===== src/rtl/pipe_pkg.sv =====
// Shared pipeline-stage definitions: occupancy state encoding and RISC-V NOP.
// Latency: n/a (types and constants only).
// Backpressure: n/a.
package pipe_pkg;

  // Encoding doubles as the occupancy count (number of valid entries).
  typedef enum logic [1:0] {
    EMPTY = 2'd0,
    ONE   = 2'd1,
    FULL  = 2'd2
  } occ_state_e;

  // addi x0, x0, 0 -- the canonical RV32I NOP, used as the IF/ID bubble.
  localparam logic [31:0] RV_NOP = 32'h0000_0013;

endpackage : pipe_pkg


===== src/rtl/pipe_stage_reg.sv =====
// Pipeline stage register with valid/ready handshake and optional skid entry.
// Latency: 1 cycle from accept to out_valid/out_data; 1 beat/cycle throughput.
// Backpressure: SKID=1 -> registered in_ready (absorbs one extra beat);
//               SKID=0 -> in_ready = empty | out_ready (combinational).
//
// Ports:
//   clk        rising-edge clock for all state
//   reset      asynchronous, active-low reset
//   in_valid   upstream presents a beat        in_ready   stage accepts a beat
//   in_data    upstream payload (WIDTH)
//   out_valid  head entry is valid             out_ready  downstream takes head
//   out_data   head payload, or BUBBLE when empty
//   flush      discard all held entries and any beat presented this cycle
//   occupancy  number of valid entries (0..2)
module pipe_stage_reg
  import pipe_pkg::*;
#(
  parameter int unsigned      WIDTH  = 96,
  parameter logic [WIDTH-1:0] BUBBLE = {WIDTH{1'b0}},
  parameter bit               SKID   = 1'b1
) (
  input  logic             clk,
  input  logic             reset,
  input  logic             in_valid,
  output logic             in_ready,
  input  logic [WIDTH-1:0] in_data,
  output logic             out_valid,
  input  logic             out_ready,
  output logic [WIDTH-1:0] out_data,
  input  logic             flush,
  output logic [1:0]       occupancy
);

  occ_state_e       state_q, state_d;
  logic [WIDTH-1:0] main_q;
  logic [WIDTH-1:0] skid_q;
  logic             rdy_q;

  logic accept;
  logic deliver;
  logic load_main;
  logic load_skid;
  logic skid_to_main;

  // Next-state and data-steering decode.
  always_comb begin
    state_d      = state_q;
    load_main    = 1'b0;
    load_skid    = 1'b0;
    skid_to_main = 1'b0;
    accept       = in_valid & in_ready & ~flush;
    deliver      = (state_q != EMPTY) & out_ready;

    case (state_q)
      EMPTY: begin
        if (accept) begin
          load_main = 1'b1;
          state_d   = ONE;
        end
      end
      ONE: begin
        if (accept && deliver) begin
          load_main = 1'b1;
        end else if (accept) begin
          load_skid = 1'b1;
          state_d   = FULL;
        end else if (deliver) begin
          state_d = EMPTY;
        end
      end
      FULL: begin
        // in_ready is low here, so only a drain can move the state.
        if (deliver) begin
          skid_to_main = 1'b1;
          state_d      = ONE;
        end
      end
      default: state_d = EMPTY;
    endcase

    // Flush overrides everything; a head delivered this cycle still counts
    // as delivered because downstream sampled it.
    if (flush) begin
      state_d = EMPTY;
    end
  end

  always_ff @(posedge clk or negedge reset) begin
    if (!reset) begin
      state_q <= EMPTY;
      rdy_q   <= 1'b1;
    end else begin
      state_q <= state_d;
      rdy_q   <= (state_d != FULL);
    end
  end

  always_ff @(posedge clk or negedge reset) begin
    if (!reset) begin
      main_q <= BUBBLE;
      skid_q <= BUBBLE;
    end else begin
      if (load_main) begin
        main_q <= in_data;
      end else if (skid_to_main) begin
        main_q <= skid_q;
      end
      if (load_skid) begin
        skid_q <= in_data;
      end
    end
  end

  // Without a skid entry, ready must pass through combinationally so a full
  // single entry can still accept while its head is being taken.
  assign in_ready  = SKID ? rdy_q : ((state_q == EMPTY) | out_ready);
  assign out_valid = (state_q != EMPTY);
  assign out_data  = out_valid ? main_q : BUBBLE;
  assign occupancy = state_q;

endmodule : pipe_stage_reg


===== config.mk =====
export PLATFORM = asap7
export DESIGN_NAME = pipe_stage_reg
export DESIGN_NICKNAME = d
export VERILOG_FILES = /design/src/rtl/pipe_pkg.sv /design/src/rtl/pipe_stage_reg.sv
export SDC_FILE = /design/constraint.sdc
export NUM_CORES = 1
export LEC_CHECK = 0
export ABC_AREA = 1
export BUFFER_PORTS_ARGS = -buffer_cell BUFx2_ASAP7_75t_R
export CAP_MARGIN = 20
export CORE_UTILIZATION = 35
export CORNER = BC
export CTS_CLUSTER_DIAMETER = 20
export DETAILED_ROUTE_END_ITERATION = 10
export GPL_ROUTABILITY_DRIVEN = 1
export PLACE_DENSITY = 0.66
export SLEW_MARGIN = 20
export SYNTH_ARGS = -nofsm -noshare
export SYNTH_HDL_FRONTEND = slang
export SYNTH_SLANG_ARGS = --single-unit

===== constraint.sdc =====
# times in ps, capacitances in fF
create_clock -name clk -period 255 [get_ports clk]
set_clock_uncertainty 10 [all_clocks]
set_input_delay 51 -clock clk [delete_from_list [all_inputs] [get_ports clk]]
set_output_delay 51 -clock clk [all_outputs]
set_load 2 [all_outputs]

==> results.json, run 1 <==
{
  "outcome": "complete, but fails checks",
  "violations": "negative setup slack",
  "clockRootBuffer": "BUFx8",
  "worstSetupStartpointType": "flop",
  "reg2regPathDepth": 6,
  "cp_cell_sequence": "AND2x6 > BUFx3 > NOR2x1 > BUFx2",
  "period_needed_ps": 262,
  "synth_xor_area_share_pct": 0,
  "drv_slew": 0,
  "ys_types": 17,
  "numCtsBuffers": 17,
  "avgSynthCellArea_um2": 0.138,
  "rows": 82,
  "clkSlewWorstSetupHoldPaths_ps": 11,
  "min_to": "skid_q[30]$_DFFE_PN0P_",
  "worst_path_dominant_cell_family": "flip-flops",
  "cp.arrival_ps": 201,
  "worst-endpoint-required_ps": 194,
  "drc_errors": 0,
  "relSlewSlack_pct": 60.5,
  "hp-class": "in2reg",
  "via_per_inst": 6.26,
  "die_area_um2": 595,
  "cts_tree": "done",
  "io_buffers": 200,
  "seqPwrFrac_pct": 42.1,
  "path_class": "reg2out",
  "fmax_mhz": 3820,
  "leakage_uw": 0.105,
  "core_area_um2": 495,
  "ant_nets": 0,
  "p_comb_share_pct": 25.5,
  "design_area_um2": 221,
  "yosys_register_bits": 195,
  "grt_first_pass_wirelength_mm": 6.13,
  "ys.warnings.count": 1,
  "placed_cell_area_um2": 204,
  "worst_slew_pin_slew_ps": 126,
  "dp_hpwl_mm": 2.75,
  "r2r_slack_ps": 19,
  "ioPinCount": 201,
  "setup_viol": 92,
  "tns_ps": -374,
  "syn_area_um2": 175,
  "routed_wl_mm": 3.90,
  "grt_overflow": 0,
  "p_per_area_nw_per_um2": 16600,
  "gp_congestion": 0.535,
  "p_sw_share_pct": 33.1,
  "period_share_pct": 103,
  "crit_path_max_fanout": 10,
  "stdcell_count": 1974,
  "peakVddDrop_mv": 6.29,
  "p_int_uw": 2450,
  "yosysSeqAreaShare_pct": 42.1,
  "cts_max_level": 4,
  "clock_sinks": 195,
  "hold_viol_final": 0,
  "worstSkewPairLatency_ps": 72,
  "dieHeight_um": 24.4,
  "start_util_pct": 35.5,
  "synth_adder_area_share_pct": 0,
  "power_uw": 3660,
  "routedWlPerCell_um": 1.98,
  "min_path_cells": 4,
  "vias": 12400,
  "dp.cells": 1802,
  "rr_endpoint": "skid_q[86]$_DFFE_PN0P_",
  "firstDrtPassIters": 4,
  "drive_gt1_share_pct": 24.6,
  "p_clk_share_pct": 32.4,
  "synth_compound_area_share_pct": 11.4,
  "worstSetupEndpointType": "output pin",
  "drt_iter0_drc": 229,
  "synthSimpleGateAreaFrac_pct": 37.4,
  "critPathBufInv": 2,
  "track_usage_pct": 8.16,
  "nNetsFinal": 1899,
  "synth_comb_area_leader": "simple AND/OR/NAND/NOR gates",
  "grt_pass1_vias": 11900,
  "r2r_start": "occupancy[0]$_DFF_PN0_",
  "fillers": 2430,
  "hp-start": "in_data[30]",
  "rsz0062_at_grt": "yes",
  "slowest_delay_ps": 45,
  "syn_to_final_growth_pct": 26.0,
  "cp_slowest_cell": "DFFASRHQNx1",
  "pre_cts_slack_ps": 34.4,
  "die_width_um": 24.4,
  "synthCells": 1274,
  "grt_max_degree": 98,
  "antenna_cells": 0,
  "finalWorstSetupSlack_ps": -6.93,
  "clk_path_buf_depth": 2,
  "p_switching_uw": 1210,
  "maxCapViolations": 0
}
## routing by layer
layer | share of wire, % | GRT usage, % | routed length, um | vias to the layer above
M6 | 0 | 0 | 0 | 0
M5 | 3.6 | 2.65 | 140 | 0
M2 | 39 | 18.6 | 1510 | 6848
M7 | 0 | 0 | 0 | -
M1 | - | - | - | 4781
M4 | 7.7 | 2.06 | 299 | 137
M3 | 50 | 16.7 | 1950 | 592
## kinds of logic (layout without fill, tap and decap cells)
logic type             Yosys count  count (layout)
DFF                            195             195
other                            1             195
and+or+nand+nor                589             589
buffers and inverters          294             636
AOI/OAI and AO/OA              195             195
## worst max-delay path by stage
stage / startpoint / end / slack, ps / cells past startpoint
after floorplan: occupancy[0]$_DFF_PN0_ / out_data[66] / 42 / 4
after global placement: flush / main_q[25]$_DFFE_PN0P_ / 33 / 7
after detailed placement: flush / main_q[25]$_DFFE_PN0P_ / 34 / 7
after CTS: occupancy[0]$_DFF_PN0_ / out_data[92] / -2 / 4
after global routing: occupancy[1]$_DFF_PN0_ / out_data[88] / -16 / 4
final: occupancy[0]$_DFF_PN0_ / out_data[58] / -7 / 4
## tightest hold or removal path, cell delays in order
cell and delay (ps):
BUFx2 10, BUFx2 12, INVx1 10, OAI21x1 8
## flip-flops by register name, indices dropped and copies added, names as in the netlist
name / flops
main_q: 96
in_ready: 1
skid_q: 96
occupancy: 2
## Yosys cell counts (all sizes together)
cell	count	area, um2
OAI21	98	11.4
NAND2	100	8.75
AO21	96	8.40
AND2	2	0.175
TIEHI	1	0.0437
AOI21	1	0.117
OR3	1	0.0875
NAND3	97	15.6
NOR2	290	25.4
INV	201	8.82
BUF	93	7.09
NOR3	97	15.6
AND3	2	0.175
DFFASRHQN	195	73.9
## cell type report
cell class | instances | area [um2] | area share (%)
tap | 164 | 4.78 | 2.16
clock buffer | 21 | 5.86 | 2.65
timing repair buffer | 404 | 32.0 | 14.5
multi-input combinational | 784 | 86.2 | 39.0
inverter | 201 | 8.82 | 3.99
sequential | 195 | 73.9 | 33.4
clock inverter | 10 | 1.11 | 0.501
tie | 195 | 8.53 | 3.86
## metrics by stage
step                      utilization, %  hold WS (ps)
final                               44.7          1.21
after global routing                44.7         0.291
after CTS                           44.1        0.0578
after detailed placement            41.1          38.3
after global placement              41.1          37.8
after floorplan                        -          15.2
## power by group through the flow
stage	sequential, uW	clock [uW]	combinational [uW]
2_1_floorplan	1540	0	731
3_3_place_gp	1560	0	875
3_5_place_dp	1570	0	887
4_1_cts	1540	1200	927
5_1_grt	1560	1240	986
6_report	1540	1190	934
## layout by cell type, fill, tap and decap left out
cell          synthesis  routed
BUFx2                80     338
NOR2x1              290     290
INVx1               199     199
DFFASRHQNx1         195     195
TIEHIx1               1     195
OAI21x1              98      98
NAND2x1             100      97
NAND3x1              97      96
NOR3x1               97      96
AO21x1               96      96
BUFx3                 9      46
BUFx6f                0      18
BUFx16f               0      16
NAND2x2               0       3
INVx3                 0       3
INVx5                 0       3
INVx4                 0       3
INVx2                 2       2
BUFx8                 0       2
AND2x6                0       1
NAND3x2               0       1
AND3x2                0       1
NOR3x2                0       1
AND2x2                2       1
AOI21x1               1       1
AND3x1                2       1
OR3x1                 1       1
BUFx12                0       1
CKINVDCx5p33          0       1
BUFx4                 0       1
BUFx24                0       1
BUFx10                0       1
BUFx4f                4       1
## repair_timing
item                                   CTS  global route
gates resized for setup                  7             0
setup buffers                            3             1
setup endpoints to repair               92            96
pin swaps                                1             1
endpoints found under the hold margin  126            38
hold buffers                           101            36
(Power assumes the default switching activity.)
==> inputs of run 2 (changes only) <==
Settings changed: ABC_AREA 1 to not set, PLACE_DENSITY 0.66 to 0.67, SLEW_MARGIN 20 to not set.
==> run 2 against run 1 <==
Net effect:
- the run still ends with negative setup slack unresolved
- design area fell by 12%
- via count fell by 8.8%
- global-route usage rose by 0.75 points
- critical path type is now reg2reg
- die area fell by 15%
==> results.json, run 2 <==
{
  "outcome": "complete, but fails checks",
  "violations": "negative setup slack",
  "cp_slowest_cell": "AND4x1",
  "grt_first_pass_wirelength_mm": 5.77,
  "p_sw_share_pct": 31.0,
  "yosys_register_bits": 195,
  "io_buffers": 200,
  "synthSimpleGateAreaFrac_pct": 18.9,
  "drv_slew": 0,
  "period_needed_ps": 291,
  "die_width_um": 22.5,
  "async_flop_share_pct": 100,
  "numCtsBuffers": 17,
  "worstSetupEndpointType": "flop",
  "synth.top_cells.by_count": "DFFASRHQNx1, NOR2x1, AO21x1",
  "synth_most_common_cell": "DFFASRHQNx1",
  "peakVddDrop_mv": 5.85,
  "ys.warnings.count": 1,
  "yosys-top-cells-area": "DFFASRHQNx1, AOI211x1, NOR2x1",
  "ioPinCount": 201,
  "worstSkewPairLatency_ps": 66,
  "clkSlewWorstSetupHoldPaths_ps": 15,
  "setup_viol": 113,
  "gp_congestion": 0.532,
  "synthCells": 892,
  "cts_max_level": 4,
  "final_cell_mix": "BUFx2, DFFASRHQNx1, TIEHIx1",
  "grt_pass1_vias": 11000,
  "vias": 11300,
  "cp.arrival_ps": 341,
  "synth_comb_area_leader": "compound AO/OA/AOI/OAI gates",
  "p_clk_share_pct": 27.2,
  "design_area_um2": 195,
  "slowest_delay_ps": 47,
  "power_uw": 3620,
  "drt_iter0_drc": 240,
  "synth_adder_area_share_pct": 0,
  "layout_commonest_cell": "BUFx2",
  "syn_to_final_growth_pct": 32.5,
  "syn_area_um2": 147,
  "synth_compound_area_share_pct": 23.8,
  "rows": 75,
  "placed_cell_area_um2": 172,
  "worst_slew_pin_slew_ps": 278,
  "routedWlPerCell_um": 2.22,
  "period_share_pct": 114,
  "yosys.area.top_type": "DFFASRHQNx1",
  "yosysTopAreaCellShare_pct": 50.3,
  "die_area_um2": 506,
  "worst_path_dominant_cell_family": "buffers and inverters",
  "crit_path_max_fanout": 68,
  "leakage_uw": 0.0889,
  "avgSynthCellArea_um2": 0.165,
  "antenna_cells": 0,
  "rsz0062_at_grt": "yes",
  "p_switching_uw": 1120,
  "nNetsFinal": 1580,
  "grt_overflow": 0,
  "p_per_area_nw_per_um2": 18500,
  "via_per_inst": 6.86,
  "ant_nets": 0,
  "p_comb_share_pct": 27.2,
  "track_usage_pct": 8.91,
  "hp-class": "in2reg",
  "dp_hpwl_mm": 2.37,
  "clockRootBuffer": "BUFx4",
  "cp_cell_sequence": "BUFx3 > BUFx3 > BUFx3 > AND4x1 > AOI211x1 > AO21x2",
  "seqPwrFrac_pct": 45.6,
  "drc_errors": 0,
  "routed_wl_mm": 3.64,
  "p_int_uw": 2500,
  "maxCapViolations": 0,
  "ys.flop_type": "DFFASRHQNx1",
  "cts_tree": "done",
  "ys_types": 23,
  "yosysSeqAreaShare_pct": 50.3,
  "dieHeight_um": 22.5,
  "clock_sinks": 195,
  "grt_max_degree": 98,
  "start_util_pct": 35.5,
  "core_area_um2": 414,
  "hold_viol_final": 0,
  "fmax_mhz": 3430,
  "relSlewSlack_pct": 13.0,
  "clk_path_buf_depth": 2,
  "critPathBufInv": 3,
  "finalWorstSetupSlack_ps": -36.5,
  "worstSetupStartpointType": "flop",
  "fillers": 2060,
  "firstDrtPassIters": 4,
  "path_class": "reg2reg",
  "synth_xor_area_share_pct": 0,
  "critPathMostFrequentCell": "BUFx3",
  "drive_gt1_share_pct": 39.0,
  "worst-endpoint-required_ps": 305
}
-- run 2: timing repair --
action                                  4_1_cts  5_1_grt
hold endpoints to repair                    221        3
pin swaps                                     2        0
gates cloned                                  2        0
gates resized for setup                      68       12
endpoints found under the setup margin       98       97
hold buffers                                200        3
setup buffers                                 7        1
-- run 2: through the flow --
| stage | std cells | util [%] | setup TNS, ps | hold WS (ps) | worst slack [ps] |
|---|---|---|---|---|---|
| detailed placement | 1398 | 41.4 | 0 | 38.3 | 29.2 |
| finish | 1642 | 47.0 | -1287 | 8.09 | -36.5 |
| global route | 1642 | 47.0 | -1231 | 3.42 | -16.6 |
| floorplan | 1086 | - | 0 | 15.2 | 41.5 |
| global placement | 1398 | 41.4 | 0 | 37.9 | 29.6 |
| CTS | 1639 | 46.9 | -640 | 0.285 | -9.50 |
-- run 2: worst reg2reg max path: cells and delay by family (launching register included) --
kind | cells | stage delay, ps
AND/OR/NAND/NOR | 1 | 131
buffers and inverters | 3 | 67
flip-flops | 1 | 46
AO/OA/AOI/OAI | 2 | 31
-- run 2: logic make-up after synthesis --
family          count (synthesis)
simple gates                  299
compound gates                293
other cells                     1
flops                         195
buf+inv                       104
-- run 2: power groups by stage --
stage	Clock, uW	Sequential [uW]	Combinational, uW
after global placement	0	1660	863
after global routing	1030	1670	1030
final	984	1650	983
after floorplan	0	1630	707
after CTS	1000	1650	979
after detailed placement	0	1670	873
-- run 2: worst paths after layout --
| path | from | to | slack, ps | cells past startpoint |
|---|---|---|---|---|
| worst max-delay path | occupancy[0]$_DFF_PN0_ | main_q[53]$_DFFE_PN0P_ | -36 | 6 |
| worst min-delay path | flush | occupancy[0]$_DFF_PN0_ | 8 | 4 |
| worst min register to register | skid_q[0]$_DFFE_PN0P_ | skid_q[0]$_DFFE_PN0P_ | 39 | 2 |
| min in group asynchronous | reset | main_q[0]$_DFFE_PN0P_ | 9 | 3 |
| worst max register to register | occupancy[0]$_DFF_PN0_ | main_q[53]$_DFFE_PN0P_ | -36 | 6 |
| max in group asynchronous | reset | main_q[64]$_DFFE_PN0P_ | 166 | 4 |
-- run 2: final cells by class --
cell class | instances | area, um2 | share of cell area [%]
multi-input cells | 593 | 63.9 | 32.8
repair buffers | 469 | 38.3 | 19.6
flip-flops and latches | 195 | 73.9 | 37.9
inverters | 8 | 0.452 | 0.232
clock buffers | 24 | 4.77 | 2.45
tie cells | 195 | 8.53 | 4.37
clock inverters | 8 | 0.729 | 0.374
well taps | 150 | 4.37 | 2.24
-- run 2: layer usage --
| layer | vias up | wire (um) | track usage [%] |
|---|---|---|---|
| M4 | 138 | 299 | 2.24 |
| M7 | - | 0 | 0 |
| M5 | 0 | 128 | 2.60 |
| M3 | 654 | 1870 | 18.8 |
| M2 | 6322 | 1340 | 19.8 |
| M1 | 4156 | - | - |
| M6 | 0 | 0 | 0 |
